==> config.mk <==
export PLATFORM = asap7
export DESIGN_NAME = ahb_mbox_monitor_flat
export DESIGN_NICKNAME = d
export VERILOG_FILES = /design/src/rtl/mbox_pkg.sv /design/src/rtl/ahb_mbox_monitor_if.sv /design/src/rtl/mbox_fifo.sv /design/src/rtl/ahb_mbox_monitor.sv /design/src/flat_wrapper.sv
export SDC_FILE = /design/constraint.sdc
export NUM_CORES = 1
export LEC_CHECK = 0
export ABC_AREA = 1
export ABC_CLOCK_PERIOD_IN_PS = 400
export BUFFER_PORTS_ARGS = -buffer_cell BUFx4_ASAP7_75t_R
export CAP_MARGIN = 20
export CELL_PAD_IN_SITES_DETAIL_PLACEMENT = 1
export CELL_PAD_IN_SITES_GLOBAL_PLACEMENT = 2
export CORE_MARGIN = 1.5
export CORE_UTILIZATION = 34
export CORNER = TC
export DETAILED_ROUTE_END_ITERATION = 12
export GPL_TIMING_DRIVEN = 0
export PLACE_DENSITY = 0.85
export SLEW_MARGIN = 25
export SYNTH_ARGS = -nofsm -noshare
export SYNTH_HDL_FRONTEND = slang
export SYNTH_SLANG_ARGS = --single-unit
==> constraint.sdc <==
# times in ps, capacitances in fF
create_clock -name clk -period 400 [get_ports clk]
set_input_delay 40 -clock clk [delete_from_list [all_inputs] [get_ports clk]]
set_output_delay 40 -clock clk [all_outputs]
set_load 2 [all_outputs]
==> src/rtl/mbox_pkg.sv <==
// Shared types and constants for the AHB mailbox monitor.
package mbox_pkg;

  typedef enum logic [1:0] {
    ST_RUN     = 2'd0,
    ST_PASS    = 2'd1,
    ST_FAIL    = 2'd2,
    ST_TIMEOUT = 2'd3
  } mbox_state_e;

  localparam int unsigned CH_CONSOLE = 0;
  localparam int unsigned CH_EXIT    = 1;
  localparam logic [7:0]  EXIT_PASS  = 8'hFF;
  localparam logic [7:0]  PRINT_LO   = 8'h20;
  localparam logic [7:0]  PRINT_HI   = 8'h7E;

  // Data-phase context captured at address acceptance
  typedef struct packed {
    logic       write;
    logic       hit;
    logic [3:0] ch;
    logic [1:0] off;
    logic [2:0] size;
  } mbox_dphase_t;

  // Byte lanes touched by a write within its 32-bit channel word
  function automatic logic [31:0] lane_mask(input logic [2:0] size, input logic [1:0] off);
    logic [31:0] m;
    case (size)
      3'd0:    m = 32'h0000_00FF << {off, 3'b000};
      3'd1:    m = off[1] ? 32'hFFFF_0000 : 32'h0000_FFFF;
      default: m = 32'hFFFF_FFFF;
    endcase
    return m;
  endfunction

  function automatic logic is_printable(input logic [7:0] b);
    return (b >= PRINT_LO) && (b <= PRINT_HI);
  endfunction

endpackage

==> src/rtl/ahb_mbox_monitor_if.sv <==
// AHB-Lite slave port bundle for the mailbox monitor.
interface ahb_mbox_monitor_if;
  logic [31:0] haddr;
  logic [1:0]  htrans;
  logic        hwrite;
  logic [2:0]  hsize;
  logic        hsel;
  logic        hready;
  logic [63:0] hwdata;
  logic [63:0] hrdata;
  logic        hreadyout;
  logic        hresp;

  modport master (
    output haddr, htrans, hwrite, hsize, hsel, hready, hwdata,
    input  hrdata, hreadyout, hresp
  );

  modport slave (
    input  haddr, htrans, hwrite, hsize, hsel, hready, hwdata,
    output hrdata, hreadyout, hresp
  );
endinterface

==> src/rtl/mbox_fifo.sv <==
// Synchronous FIFO for console characters; pointers carry one wrap bit.
module mbox_fifo #(
  parameter int unsigned WIDTH = 8,
  parameter int unsigned DEPTH = 16
) (
  input  logic                     clk,
  input  logic                     rst_l,
  input  logic                     push,
  input  logic                     pop,
  input  logic [WIDTH-1:0]         wdata,
  output logic [WIDTH-1:0]         rdata,
  output logic                     full,
  output logic                     empty,
  output logic [$clog2(DEPTH):0]   count
);
  localparam int unsigned AW = $clog2(DEPTH);

  logic [WIDTH-1:0] mem [DEPTH];
  logic [AW:0]      wr_ptr;
  logic [AW:0]      rd_ptr;
  logic             do_push;
  logic             do_pop;

  assign empty   = (wr_ptr == rd_ptr);
  assign full    = (wr_ptr[AW] != rd_ptr[AW]) && (wr_ptr[AW-1:0] == rd_ptr[AW-1:0]);
  assign count   = wr_ptr - rd_ptr;
  assign do_pop  = pop & ~empty;
  assign do_push = push & (~full | do_pop);
  assign rdata   = empty ? '0 : mem[rd_ptr[AW-1:0]];

  always_ff @(posedge clk) begin
    if (!rst_l) begin
      wr_ptr <= '0;
      rd_ptr <= '0;
    end else begin
      if (do_push) wr_ptr <= wr_ptr + (AW+1)'(1);
      if (do_pop)  rd_ptr <= rd_ptr + (AW+1)'(1);
    end
  end

  always_ff @(posedge clk) begin
    if (do_push) mem[wr_ptr[AW-1:0]] <= wdata;
  end

endmodule

==> src/rtl/ahb_mbox_monitor.sv <==
// AHB-Lite mailbox: console FIFO, exit code, scratch channels and test watchdog.
// Optional read-back of channel state is compiled in with MBOX_RDBK_EN.
module ahb_mbox_monitor
  import mbox_pkg::*;
#(
  parameter logic [31:0] MBOX_BASE  = 32'hD058_0000,
  parameter int unsigned NUM_CH     = 4,
  parameter int unsigned FIFO_DEPTH = 16,
  parameter logic [31:0] TIMEOUT    = 32'h800
) (
  input  logic                    clk,
  input  logic                    rst_l,
  ahb_mbox_monitor_if.slave       bus,
  output logic                    cons_valid,
  output logic [7:0]              cons_data,
  input  logic                    cons_ready,
  output logic                    test_done,
  output logic                    test_pass,
  output logic                    test_timeout,
  output logic [31:0]             cycle_cnt,
  output logic [32*NUM_CH-1:0]    scratch
);
  localparam int unsigned CNT_W = $clog2(FIFO_DEPTH) + 1;

  mbox_dphase_t                dp_q;
  logic                        dp_valid_q;
  mbox_state_e                 state_q;
  logic [NUM_CH-1:0][31:0]     scratch_q;

  logic              accept;
  logic              hit;
  logic              dp_wr;
  logic [31:0]       wlane;
  logic [31:0]       wmask;
  logic [31:0]       wval;
  logic              push_req;
  logic              pop;
  logic              stall;
  logic              exit_wr;
  logic              fifo_full;
  logic              fifo_empty;
  logic [CNT_W-1:0]  fifo_count;
  logic              unused_ok;

  assign unused_ok = bus.htrans[0];

  // Address decode and data-phase write value
  assign hit    = (bus.haddr[31:6] == MBOX_BASE[31:6]) && (5'(bus.haddr[5:2]) < 5'(NUM_CH));
  assign accept = bus.hsel & bus.hready & bus.htrans[1] & ~stall;
  assign dp_wr  = dp_valid_q & dp_q.write & dp_q.hit;
  assign wlane  = dp_q.ch[0] ? bus.hwdata[63:32] : bus.hwdata[31:0];
  assign wmask  = lane_mask(dp_q.size, dp_q.off);
  assign wval   = wlane & wmask;

  // A printable console write into a full FIFO waits for a pop
  assign push_req = dp_wr && (dp_q.ch == 4'(CH_CONSOLE)) && is_printable(wval[7:0]);
  assign pop      = ~fifo_empty & cons_ready;
  assign stall    = push_req & fifo_full & ~pop;
  assign exit_wr  = dp_wr && (dp_q.ch == 4'(CH_EXIT)) && (wval != 32'd0);

  assign bus.hreadyout = ~stall;
  assign bus.hresp     = 1'b0;
  assign cons_valid    = ~fifo_empty;
  assign scratch       = scratch_q;

  mbox_fifo #(.WIDTH(8), .DEPTH(FIFO_DEPTH)) u_fifo (
    .clk   (clk),
    .rst_l (rst_l),
    .push  (push_req & ~stall),
    .pop   (pop),
    .wdata (wval[7:0]),
    .rdata (cons_data),
    .full  (fifo_full),
    .empty (fifo_empty),
    .count (fifo_count)
  );

  always_ff @(posedge clk) begin
    if (!rst_l) begin
      dp_valid_q <= 1'b0;
      dp_q       <= '0;
    end else if (!stall) begin
      dp_valid_q <= accept;
      dp_q.write <= bus.hwrite;
      dp_q.hit   <= hit;
      dp_q.ch    <= bus.haddr[5:2];
      dp_q.off   <= bus.haddr[1:0];
      dp_q.size  <= bus.hsize;
    end
  end

  // Verdict FSM; an exit-code write takes priority over the watchdog
  always_ff @(posedge clk) begin
    if (!rst_l) begin
      state_q      <= ST_RUN;
      test_done    <= 1'b0;
      test_pass    <= 1'b0;
      test_timeout <= 1'b0;
      cycle_cnt    <= 32'd0;
    end else begin
      if (cycle_cnt != 32'hFFFF_FFFF) cycle_cnt <= cycle_cnt + 32'd1;
      if (state_q == ST_RUN) begin
        if (exit_wr) begin
          state_q   <= (wval == 32'(EXIT_PASS)) ? ST_PASS : ST_FAIL;
          test_done <= 1'b1;
          test_pass <= (wval == 32'(EXIT_PASS));
        end else if ((TIMEOUT != 32'd0) && (cycle_cnt == TIMEOUT - 32'd1)) begin
          state_q      <= ST_TIMEOUT;
          test_done    <= 1'b1;
          test_timeout <= 1'b1;
        end
      end
    end
  end

  always_ff @(posedge clk) begin
    if (!rst_l) begin
      scratch_q <= '0;
    end else begin
      for (int unsigned i = 2; i < NUM_CH; i++) begin
        if (dp_wr && (dp_q.ch == 4'(i))) scratch_q[i] <= (scratch_q[i] & ~wmask) | wval;
      end
    end
  end

`ifdef MBOX_RDBK_EN
  logic [31:0] rd_word;

  always_comb begin
    rd_word = 32'd0;
    if (dp_valid_q && !dp_q.write && dp_q.hit) begin
      if (dp_q.ch == 4'(CH_CONSOLE)) begin
        rd_word = {16'b0, 8'(fifo_count), 7'b0, fifo_full};
      end else if (dp_q.ch == 4'(CH_EXIT)) begin
        rd_word = {30'b0, state_q};
      end else begin
        for (int unsigned i = 2; i < NUM_CH; i++) begin
          if (dp_q.ch == 4'(i)) rd_word = scratch_q[i];
        end
      end
    end
    bus.hrdata = dp_q.ch[0] ? {rd_word, 32'b0} : {32'b0, rd_word};
  end
`else
  logic unused_rdbk;

  assign unused_rdbk = ^fifo_count;
  assign bus.hrdata  = 64'd0;
`endif

endmodule
==> src/flat_wrapper.sv <==
// flat-port wrapper written by rule: the top's interface ports become plain ports
module ahb_mbox_monitor_flat import mbox_pkg::*;
#(
  parameter logic [31:0] MBOX_BASE  = 32'hD058_0000,
  parameter int unsigned NUM_CH     = 4,
  parameter int unsigned FIFO_DEPTH = 16,
  parameter logic [31:0] TIMEOUT    = 32'h800
)
  (clk, rst_l, cons_valid, cons_data, cons_ready, test_done, test_pass, test_timeout, cycle_cnt, scratch, bus_haddr, bus_htrans, bus_hwrite, bus_hsize, bus_hsel, bus_hready, bus_hwdata, bus_hrdata, bus_hreadyout, bus_hresp);
  ahb_mbox_monitor_if bus_i ();
  input  logic clk;
  input  logic rst_l;
  output logic cons_valid;
  output logic [7:0] cons_data;
  input  logic cons_ready;
  output logic test_done;
  output logic test_pass;
  output logic test_timeout;
  output logic [31:0] cycle_cnt;
  output logic [32*NUM_CH-1:0] scratch;
  input wire logic [$bits(bus_i.haddr)-1:0] bus_haddr;
  input wire logic [$bits(bus_i.htrans)-1:0] bus_htrans;
  input wire logic [$bits(bus_i.hwrite)-1:0] bus_hwrite;
  input wire logic [$bits(bus_i.hsize)-1:0] bus_hsize;
  input wire logic [$bits(bus_i.hsel)-1:0] bus_hsel;
  input wire logic [$bits(bus_i.hready)-1:0] bus_hready;
  input wire logic [$bits(bus_i.hwdata)-1:0] bus_hwdata;
  output wire logic [$bits(bus_i.hrdata)-1:0] bus_hrdata;
  output wire logic [$bits(bus_i.hreadyout)-1:0] bus_hreadyout;
  output wire logic [$bits(bus_i.hresp)-1:0] bus_hresp;
  assign bus_i.haddr = bus_haddr;
  assign bus_i.htrans = bus_htrans;
  assign bus_i.hwrite = bus_hwrite;
  assign bus_i.hsize = bus_hsize;
  assign bus_i.hsel = bus_hsel;
  assign bus_i.hready = bus_hready;
  assign bus_i.hwdata = bus_hwdata;
  assign bus_hrdata = bus_i.hrdata;
  assign bus_hreadyout = bus_i.hreadyout;
  assign bus_hresp = bus_i.hresp;
  ahb_mbox_monitor #(.MBOX_BASE(MBOX_BASE), .NUM_CH(NUM_CH), .FIFO_DEPTH(FIFO_DEPTH), .TIMEOUT(TIMEOUT)) u_core (.clk(clk), .rst_l(rst_l), .bus(bus_i), .cons_valid(cons_valid), .cons_data(cons_data), .cons_ready(cons_ready), .test_done(test_done), .test_pass(test_pass), .test_timeout(test_timeout), .cycle_cnt(cycle_cnt), .scratch(scratch));
endmodule
## Word level (Yosys, flattened, before mapping)

Memories as Yosys holds them, arrays and structs flattened. A register that Yosys moved wholly into a read port is not among the register bits.
Cells that the tools add are included.

- Logic and storage cells: 87
- Input port bits: 107
- Register bits after elaboration: 123
- Memories kept: 1
- Memory bits (writable): 128

Memories:

| name | depth | width | read ports | clocked after memory_dff | wr ports | RTL line | text |
|---|---|---|---|---|---|---|---|
| u_core.u_fifo.mem | 16 | 8 | 1 | 1 | 1 | mbox_fifo.sv:18 | `logic [WIDTH-1:0] mem [DEPTH];` |

- Shift-type cells: 1
- Add/sub/neg operators: 3
- Eq/ne operators: 11
- Mux-type cells: 13
- Reduce and logical (&&, ||, !) cells: 17
- Bitwise operators: 23
- Order comparisons: 3

Operators with widths:

| cell | number |
|---|---|
| 32-bit AND | 3 |
| 32-bit 2-to-1 mux | 2 |
| 32-bit bitwise OR | 2 |
| 32-bit one-hot mux with 2 select lines | 1 |
| 32-bit by 1-bit adder with 32-bit output (second input constant) | 1 |
| 32-bit by 11-bit equality test with 1-bit output (second input constant) | 1 |
| 32-bit by 8-bit equality test with 1-bit output (second input constant) | 1 |
| 32-bit != test (second input constant) | 1 |
| 32-bit NOT | 1 |
| 32-bit nonzero test | 1 |
| 8-bit by 5-bit left shift with 32-bit output (first input constant) | 1 |
| 26-bit equality test (second input constant) | 1 |
| 1-bit AND | 11 |
| 5-bit by 1-bit adder with 5-bit output (second input constant) | 2 |
| 1-bit logical AND | 9 |
| 4-bit by 2-bit equality test with 1-bit output (second input constant) | 2 |
| 8-bit by 6-bit greater-or-equal comparator with 1-bit output (second input constant) | 1 |
| 8-bit by 7-bit <= comparator with 1-bit output (second input constant) | 1 |
| 4-bit 2-to-1 mux | 2 |
| 8-bit 2-to-1 mux | 1 |
| 2-bit 2-to-1 mux | 3 |
| 5-bit equality test | 1 |
| 1-bit NOT | 5 |
| 4-bit by 1-bit equality test with 1-bit output (second input constant) | 1 |
| other kinds (12) | 16 |

## Logic depth before layout (Yosys ltp)

Gate-level depths: netlist of run 1.

- Word-level depth: 13
- Depth in mapped cells: 13

## Hierarchy

From an unflattened synthesis of run 1, not the netlist that was laid out.

- Cells, all modules: 1906
- Area, all modules: 229.708 sq um

By module, submodules not included:

| module | cells an instance | area an instance (sq um) | instances |
|---|---|---|---|
| mbox_fifo | 1026 | 129.193 | 1 |
| ahb_mbox_monitor | 880 | 100.515 | 1 |

## Worst setup path after synthesis of run 1

No wires, ideal clock.

- Path kind: reg-to-reg
- Start point: register u_core.dp_q[1] (netlist name)
- End point: memory u_core.u_fifo.mem[2][4]
- Clock period less this slack: 369.5 ps
- Arrival time: 350.1 ps
- Stages on the path, launching flop included: 12
- Library setup time: 19.4 ps
- Slack: 30.5 ps
- Cells stage by stage: DFFHQNx1 > NAND2x2 > OAI21x1 > AOI21x1 > BUFx3 > AOI21x1 > AND3x1 > AND3x2 > NAND2x1 > BUFx3 > NAND2x1 > OA21x2

- Cells in the longest elaborated chain, start to end: 13

Ends and longest elaborated chain:

| item | RTL line | text |
|---|---|---|
| from (decl) | ahb_mbox_monitor.sv:25 | `mbox_dphase_t dp_q;` |
| 3-bit by 1-bit equality test with 1-bit output / 3-bit zero test (equally long branches) | mbox_pkg.sv:29 | `case (size)` |
| 32-bit one-hot mux with 2 select lines (*) | mbox_pkg.sv:29 |  |
| 32-bit AND (*) | ahb_mbox_monitor.sv:53 | `assign wval = wlane & wmask;` |
| 8-bit by 6-bit greater-or-equal comparator with 1-bit output / 8-bit by 7-bit <= comparator with 1-bit output (equally long branches) | mbox_pkg.sv:38 | `return (b >= PRINT_LO) && (b <= PRINT_HI);` |
| 1-bit logical AND | mbox_pkg.sv:38 |  |
| 1-bit logical AND | ahb_mbox_monitor.sv:56 | `assign push_req = dp_wr && (dp_q.ch == 4'(CH_CONSOLE)) && is_printable(wval[7:0]);` |
| 1-bit AND (2 in series) | ahb_mbox_monitor.sv:58 | `assign stall = push_req & fifo_full & ~pop;` |
| 1-bit NOT | ahb_mbox_monitor.sv:69 | `.push (push_req & ~stall),` |
| 1-bit AND | ahb_mbox_monitor.sv:69 |  |
| 1-bit AND | mbox_fifo.sv:28 | `assign do_push = push & (~full \| do_pop);` |
| 1-bit 2-to-1 mux | mbox_fifo.sv:42 | `if (do_push) mem[wr_ptr[AW-1:0]] <= wdata;` |
| 1-bit 2-to-1 mux (implied by the code) | mbox_fifo.sv:42 |  |
| to (decl) | mbox_fifo.sv:18 |  |

Every way passes the cells marked *; elsewhere a longest branch is shown, timed or not.

==> results.cfg, run 1 <==
[drt]
vias = 15600
wire_per_inst_um = 2.59
drc_errors = 0
routed_via_density = 6.88
drt_wl_total_um = 5870
drtIter0Drc = 240
drtPass1Iterations = 3
drtAntennaViolNets = 0

[sta]
skew_ps = 8.44
worst_pin_slew_ps = 127
holdWs_ps = 9.24
setup_violations = 8
setup_slack_ps = -8.73
fin_crit_ps = 409
timing.fmax_ghz = 2.45
final-max-slew-violation-count = 0
fin_crit_sh_pct = 102
final-hold-violation-count = 0
slew_headroom_pct = 60.3
rsz0062_at_grt = yes

[setup_path]
endpoint_kind = output port
cp_cell_sequence = INVx4 > BUFx6f > AO21x1 > AO21x1 > AO32x1 > AO21x1 > AOI21x1 > BUFx4f
worstSetupPathType = flop to output port
arrival_ps = 369
critPathRequiredTime_ps = 360
cpLargestDelayFamily = compound AO/OA/AOI/OAI gates
start_kind = flop
critPathMostFrequentCell = AO21x1
path_buf_inv = 3
cpPeakStageDelay_ps = 79
cp_slowest_cell = DFFHQNx2
crit_fanout = 7

[power]
p_leak_nw = 273
combPwrFrac_pct = 11.0
p_switching_mw = 0.389
p_seq_share_pct = 49.6
power_frac_clock_pct = 39.4
p_int_mw = 1.14
ir_drop_mv = 2.47
swShare_pct = 25.4
powerDensity_mw_per_mm2 = 6190

[floorplanning]
dieArea_um2 = 731
ios = 345
die_x_um = 27.0
core_um2 = 570
rows = 88
initial_core_util_pct = 34.5
fp.dieH_um = 27.0

[min_path]
worstHoldPathType = primary input to flop

[clocking]
clockBufferDepth = 3
cts.clk_slew.worst_paths_ps = 18
cts_max_level = 1
cts.sinks = 255
tritoncts = built
numCtsBuffers = 17
clkLatencyLatePin_ps = 88
cts-root-buf = BUFx8

[run_status]
violations = negative setup slack
status = complete, but fails checks

[synth]
synth_seq_area_share_pct = 37.8
ys_warn_count = 1
synth_cells = 1647
avgSynthCellArea_um2 = 0.119
synth.distinct_cells = 32
ys_ff_latch = 255
syn_area_um2 = 196

[layout]
final_common_cell = DFFHQNx1
multiInputGateArea_um2 = 99.6
most-common-layout-cells = 254 x DFFHQNx1, 244 x AO21x1, 236 x NAND2x1
drive_gt1_share_pct = 37.2
fin_cells = 2268
fin_nets = 2188
nFillCells = 3704
antenna_cells = 0
syn_to_final_growth_pct = 25.9
regArea_um2 = 74.4

[place]
hpwl_um = 4580
place_congestion = 0.580
place_inst = 2164
port_buffers = 213

[grt]
grt_pass1_vias = 15100
grt.total_usage_pct = 9.28
grt_max_degree = 23
overflow = 0
grt_pass1_wl_um = 8640

[job]
max_cap_viol_count = 0
==> final timing paths <==
check	start	to	slack (ps)	depth (start not counted)
setup / recovery	flop	cons_data[2]	-9	8
hold / removal	rst_l	u_core.scratch[82]	9	2
setup reg to reg	u_core.dp_q[5]	u_core.u_fifo.mem[8][5]	7	13
hold reg to reg	u_core.u_fifo.mem[7][7]	u_core.u_fifo.mem[7][7]	50	1
==> cells in the mapped netlist, drive strengths merged <==
cell type / number / area [um2]
OR5: 3 / 0.350
OAI21: 55 / 6.42
DFFHQN: 255 / 74.4
INV: 176 / 7.76
AO32: 16 / 1.87
NOR2: 55 / 4.99
BUF: 227 / 16.7
OA211: 64 / 7.46
NAND3: 7 / 1.39
AO21: 244 / 21.3
OR3: 6 / 0.525
AOI21: 47 / 5.48
NAND2: 260 / 22.9
AND5: 4 / 0.467
AOI211: 1 / 0.175
XOR2: 29 / 4.65
TIELO: 1 / 0.0437
XNOR2: 3 / 0.481
AND4: 6 / 0.612
NOR3: 3 / 0.481
AND3: 26 / 2.29
AND2: 43 / 3.94
OR4: 64 / 6.53
OA21: 52 / 5.31
==> what timing repair did <==
item                       4_1_cts  5_1_grt
resized for setup               76       82
hold endpoints to repair        48        0
setup endpoints to repair      116      130
pin swaps                       10       43
setup buffers                   24       17
gates cloned                     3        7
hold buffers                    25        0
==> registers in the layout, summed over array words and instances (netlist names), named ones only <==
signal / count
u_core.scratch: 64
u_core.u_fifo.wr_ptr: 5
u_core.cycle_cnt: 32
u_core.test_done: 1
u_core.u_fifo.rd_ptr: 5
u_core.u_fifo.mem: 128
u_core.test_pass: 1
u_core.dp_valid_q: 1
u_core.state_q: 2
u_core.test_timeout: 1
u_core.dp_q: 11
==> metrics by stage <==
stage | instance area, um2 | setup WS (ps) | power, mW | util (%) | setup TNS [ps]
after detailed placement | 229 | -22.4 | 0.931 | 40.2 | -1463
after global placement | 229 | -19.2 | 0.930 | 40.2 | -1255
after global routing | 247 | -21.2 | 1.56 | 43.4 | -213
final | 247 | -8.73 | 1.53 | 43.4 | -47.6
after floorplan | 202 | 30.5 | 0.885 | - | 0
after CTS | 242 | -7.98 | 1.53 | 42.5 | -53.3
==> cell type report <==
cell class / instances / area share (%)
multi-input combinational: 988 / 40.2
tie: 129 / 2.28
inverter: 176 / 3.20
clock inverter: 6 / 0.360
timing repair buffer: 289 / 11.8
clock buffer: 24 / 2.34
buffer: 225 / 7.65
tap: 176 / 2.07
sequential: 255 / 30.1
==> power by group through the flow <==
stage / Combinational [mW] / Sequential, mW / Clock (mW)
floorplan: 0.101 / 0.784 / 0
global placement: 0.146 / 0.784 / 0
detailed placement: 0.147 / 0.784 / 0
CTS: 0.159 / 0.760 / 0.609
global route: 0.177 / 0.757 / 0.630
finish: 0.169 / 0.759 / 0.603
==> kinds of logic (layout without fill, tap and decap cells) <==
logic type,count (synthesis),in the layout,share of synthesized area (%)
flip-flops,255,255,37.8
AO/OA/AOI/OAI,479,479,24.5
buffers and inverters,403,720,12.5
XOR/XNOR,32,32,2.61
other,1,129,0.0223
AND/OR/NAND/NOR,477,477,22.6
==> metal layers <==
metal	vias up	wire length, um	share of wire (%)	track usage, %
M1	6062	-	-	-
M2	8377	2210	38	20.1
M3	933	2710	46	18.1
M4	226	682	12	4.65
M5	2	268	4.6	2.51
M6	0	2	0.034	0
M7	-	0	0	0
Power figures use the tool's default switching activity.
==> run 2, diff against run 1 <==
--- a/config.mk
+++ b/config.mk
@@ -17,6 +17,7 @@
 export DETAILED_ROUTE_END_ITERATION = 12
 export GPL_TIMING_DRIVEN = 0
 export PLACE_DENSITY = 0.85
+export REMOVE_ABC_BUFFERS = 1
 export SLEW_MARGIN = 25
 export SYNTH_ARGS = -nofsm -noshare
 export SYNTH_HDL_FRONTEND = slang
==> run 2 against run 1 <==
Compared with the run above:
- the flow still finishes with violations (negative setup slack)
- core utilization fell by 1.5 points
- routed wire length fell by 5.8%
- critical endpoint is now cons_data[5]
- global-route usage fell by 0.69 points
- clock-buffer cell count rose by 1
- sequential cell count did not move
- sequential power barely moved
- via count fell by 4.6%
- hold slack got worse by 6.7 ps
- register-to-register slack got worse by 11 ps
- first-iteration DRC count rose by 51%
- die area did not move
==> results.cfg, run 2 (synthesized netlist as in run 1, its figures left out) <==
[run_status]
status = complete, but fails checks
violations = negative setup slack

[grt]
busiest_layer = M2
grt_pass1_wl_um = 8090
grt_pass1_vias = 14100
grt_util_m4_pct = 4.78
grt.total_usage_pct = 8.60
use_m3_pct = 16.7
m2_usage_pct = 19.0
grt_max_degree = 115
overflow = 0

[setup_path]
start_kind = flop
r2r_setup_slack_ps = -4
critPathRequiredTime_ps = 360
endpoint_kind = output port
r2r_cells = 13
r2r-end = u_core.u_fifo.mem[5][4]
rr_startpoint = u_core.dp_q[5]
endpoint = cons_data[5]
arrival_ps = 383
crit_fanout = 5
worstSetupPathType = flop to output port

[place]
port_buffers = 214
place_inst = 1950
hpwl_um = 3710
place_congestion = 0.567

[layout]
final_common_cell = DFFHQNx1
largest_register_ffs = 128
most-common-layout-cells = 250 x DFFHQNx1, 244 x AO21x1, 236 x NAND2x1
syn_to_final_growth_pct = 21.6
fin_cells = 2101
antenna_cells = 0
fin_nets = 2022
drive_gt1_share_pct = 32.4

[sta]
final-max-slew-violation-count = 0
final-hold-violation-count = 0
holdWs_ps = 2.51
fin_setup_tns_ps = -214
worst_pin_slew_ps = 232
fin_crit_sh_pct = 106
timing.fmax_ghz = 2.36
fin_crit_ps = 423
skew_ps = 7.98
rsz0062_at_grt = yes
setup_violations = 28
setup_slack_ps = -23.0
slew_headroom_pct = 27.6

[drt]
drt_wl_total_um = 5530
routed_via_density = 7.08
drc_errors = 0
drtAntennaViolNets = 0
wire_per_inst_um = 2.63
drtPass1Iterations = 4
vias = 14900
drtIter0Drc = 363

[clocking]
cts.sinks = 255
cts-root-buf = BUFx8
numCtsBuffers = 16
clockBufferDepth = 3
tritoncts = built
clkLatencyLatePin_ps = 85
cts.clk_slew.worst_paths_ps = 17
cts_max_level = 1

[min_path]
hold_path_startpoint = bus_haddr[12]
worstHoldPathType = primary input to flop

[floorplanning]
dieArea_um2 = 731
initial_core_util_pct = 34.5
die_x_um = 27.0
rows = 88
ios = 345
fp.dieH_um = 27.0
core_um2 = 570

[power]
p_leak_nw = 263
finalPower_mw = 1.51
powerDensity_mw_per_mm2 = 6310
ir_drop_mv = 2.65

[job]
max_cap_viol_count = 0
-- run 2: repair_timing --
action                                 4_1_cts  5_1_grt
endpoints found under the hold margin       10        4
resized for setup                           68       46
pin swaps                                   17       76
hold buffers                                17        3
setup buffers                               52       25
setup endpoints to repair                  154      132
gates cloned                                12        6
-- run 2: cell type report --
| type | count | area [um2] |
|---|---|---|
| clock buffers | 25 | 6.34 |
| clock inverters | 3 | 0.219 |
| fillers | 3511 | 331 |
| inverters | 176 | 8.21 |
| multi-input cells | 993 | 100 |
| flip-flops and latches | 255 | 74.5 |
| well taps | 176 | 5.13 |
| tie cells | 129 | 5.64 |
| repair buffers | 343 | 38.4 |
| repair inverters | 1 | 0.117 |
-- run 2: critical path, cell delays in order, from the launching register on --
cell	delay, ps
DFFHQNx3	71
BUFx12f	24
INVx13	11
BUFx12f	18
AO21x1	22
AO21x1	22
AND2x2	19
AO32x1	31
AO21x1	28
AOI21x1	19
BUFx4f	25
-- run 2: where the power goes --
group | leakage (nW) | total, mW | internal (mW) | switching (mW)
clock network | 9.98 | 0.607 | 0.332 | 0.275
logic | 197 | 0.142 | 0.0591 | 0.0829
registers | 55.4 | 0.759 | 0.756 | 0.00259
-- run 2: through the flow --
| step | instance area [um2] | setup WS, ps | util [%] |
|---|---|---|---|
| floorplan | 185 | -375 | - |
| global placement | 212 | -526 | 37.3 |
| detailed placement | 215 | -132 | 37.8 |
| CTS | 232 | -24.4 | 40.7 |
| global route | 239 | -37.6 | 41.9 |
| finish | 239 | -23.0 | 41.9 |
-- run 2: worst min-delay path by stage --
stage / depth (start not counted) / end / slack (ps)
floorplan: 2 / u_core.cycle_cnt[18] / 40
global placement: 1 / u_core.u_fifo.mem[3][7] / 49
detailed placement: 1 / u_core.u_fifo.mem[3][7] / 50
CTS: 4 / u_core.dp_q[9] / 0.5
global route: 4 / u_core.dp_q[9] / 0.9
finish: 4 / u_core.dp_q[9] / 3
-- run 2: per-layer routing --
metal	wire length [um]	share of wire, %	up-vias
M7	0	0	-
M6	0	0	0
M5	154	2.8	0
M4	695	13	192
M3	2550	46	881
M2	2130	38	8076
M1	-	-	5735
==> run 3, diff against run 2 <==
--- a/config.mk
+++ b/config.mk
@@ -10,13 +10,13 @@
 export BUFFER_PORTS_ARGS = -buffer_cell BUFx4_ASAP7_75t_R
 export CAP_MARGIN = 20
 export CELL_PAD_IN_SITES_DETAIL_PLACEMENT = 1
-export CELL_PAD_IN_SITES_GLOBAL_PLACEMENT = 2
+export CELL_PAD_IN_SITES_GLOBAL_PLACEMENT = 1
 export CORE_MARGIN = 1.5
-export CORE_UTILIZATION = 34
+export CORE_UTILIZATION = 43
 export CORNER = TC
 export DETAILED_ROUTE_END_ITERATION = 12
 export GPL_TIMING_DRIVEN = 0
-export PLACE_DENSITY = 0.85
+export PLACE_DENSITY = 0.87
 export REMOVE_ABC_BUFFERS = 1
 export SLEW_MARGIN = 25
 export SYNTH_ARGS = -nofsm -noshare
==> run 3 against run 2 <==
Compared with the run above:
- sequential share of layout area fell by 0.17 points
- maximum frequency fell by 0.48%
- die area fell by 19%
- core utilization rose by 12 points
- clock power fell by 4.4%
- the flow still finishes with violations (negative setup slack)
- non-clock buffer count rose by 3
==> results.cfg, run 3 (synthesized netlist as in run 1, its figures left out) <==
[run_status]
status = complete, but fails checks
violations = negative setup slack

[floorplanning]
initial_core_util_pct = 43.7
die_x_um = 24.4
rows = 78
ios = 345
dieArea_um2 = 594
fp.dieH_um = 24.4
core_um2 = 449

[setup_path]
crit_fanout = 10
cp_cell_sequence = BUFx16f > INVx13 > BUFx12f > BUFx12f > AO21x1 > AO21x1 > AO32x1 > AO21x1 > AOI21x1 > BUFx4f
arrival_ps = 385
cpPeakStageDelay_ps = 69
worstSetupPathType = flop to output port
cp_slowest_cell = DFFHQNx3
critPathRequiredTime_ps = 360
endpoint_kind = output port
start_kind = flop
critPathMostFrequentCell = AO21x1

[layout]
most-common-layout-cells = 251 x DFFHQNx1, 244 x AO21x1, 224 x NAND2x1
final_common_cell = DFFHQNx1
largest_register_ffs = 128
drive_gt1_share_pct = 33.3
nFillCells = 3037
syn_to_final_growth_pct = 22.2
design_area_um2 = 240
fin_cells = 2084
final_util_pct = 53.5
fin_nets = 2025
antenna_cells = 0
regArea_um2 = 74.5
multiInputGateArea_um2 = 102

[place]
hpwl_um = 3670
place_inst = 1929
place_congestion = 0.584
post-place-ws_ps = -128
place_area_um2 = 215
port_buffers = 214

[power]
p_leak_nw = 267
powerDensity_mw_per_mm2 = 6190
ir_drop_mv = 4.35

[job]
max_cap_viol_count = 0

[clocking]
tritoncts = built
clkLatencyLatePin_ps = 85
numCtsBuffers = 16
cts_max_level = 1
cts.sinks = 255
clockBufferDepth = 3
cts.clk_slew.worst_paths_ps = 17
cts-root-buf = BUFx8

[drt]
drt_wl_total_um = 5880
wire_per_inst_um = 2.82
dr_wl_m3_um = 2840
drtIter0Drc = 327
drc_errors = 0
routed_via_density = 7.47
vias = 15600
wl_m4_um = 879
drtPass1Iterations = 4
drtAntennaViolNets = 0
wl_m2_um = 1940

[sta]
fin_crit_ps = 425
timing.fmax_ghz = 2.35
fin_setup_tns_ps = -982
setup_slack_ps = -25.1
rsz0062_at_grt = yes
skew_ps = 8.35
setup_violations = 93
final-hold-violation-count = 0
final-max-slew-violation-count = 0
fin_crit_sh_pct = 106
slew_headroom_pct = 26.8
worst_pin_slew_ps = 234

[grt]
grt.total_usage_pct = 11.0
grt_pass1_wl_um = 8390
overflow = 0
grt_pass1_vias = 14800
grt_max_degree = 115

[min_path]
worstHoldPathType = primary input to flop
-- run 3: power breakdown --
part	total [mW]	internal, mW	switching (mW)
Clock	0.580	0.307	0.273
Sequential	0.759	0.757	0.00260
Combinational	0.148	0.0596	0.0880
Total	1.49	1.12	0.364
-- run 3: what timing repair did --
item,in CTS,in global routing
hold buffers,21,1
resized for setup,114,43
hold endpoints to repair,12,1
setup endpoints to repair,154,161
setup buffers,68,15
cloned,16,1
pin swaps,91,46
-- run 3: critical path, delay by kind of cell, from the launching register on --
| kind | cells | cell delay, ps |
|---|---|---|
| flip-flops | 1 | 69 |
| buffers and inverters | 5 | 98 |
| AO/OA/AOI/OAI | 5 | 124 |
-- run 3: final cells by class --
| type | count | area share, % |
|---|---|---|
| sequential | 255 | 31.0 |
| tie | 129 | 2.35 |
| clock buffer | 26 | 2.49 |
| tap | 156 | 1.89 |
| timing repair buffer | 346 | 16.4 |
| timing repair inverter | 1 | 0.0486 |
| multi-input combinational | 993 | 42.3 |
| inverter | 176 | 3.47 |
| clock inverter | 2 | 0.0850 |
-- run 3: final timing paths --
path                                   to               startpoint  cells past startpoint  slack (ps)
setup / recovery             cons_data[5]                     flop                     10         -25
hold / removal             u_core.dp_q[0]             bus_hsize[0]                      4           3
setup reg to reg  u_core.u_fifo.mem[7][6]           u_core.dp_q[5]                     14         -22
hold reg to reg   u_core.u_fifo.mem[3][7]  u_core.u_fifo.mem[3][7]                      1          50
-- run 3: stage by stage --
stage                     hold slack (ps)  power [mW]
final                                3.11        1.49
after floorplan                      40.5       0.856
after global routing                0.478        1.51
after detailed placement             50.3       0.902
after global placement               49.4       0.900
after CTS                           0.406        1.48
-- run 3: routing by layer --
metal / global-route usage [%] / share of wire, %
M3: 22.3 / 48
M5: 2.12 / 3.8
M6: 0 / 0
M7: 0 / 0
M2: 23.2 / 33
M4: 5.92 / 15
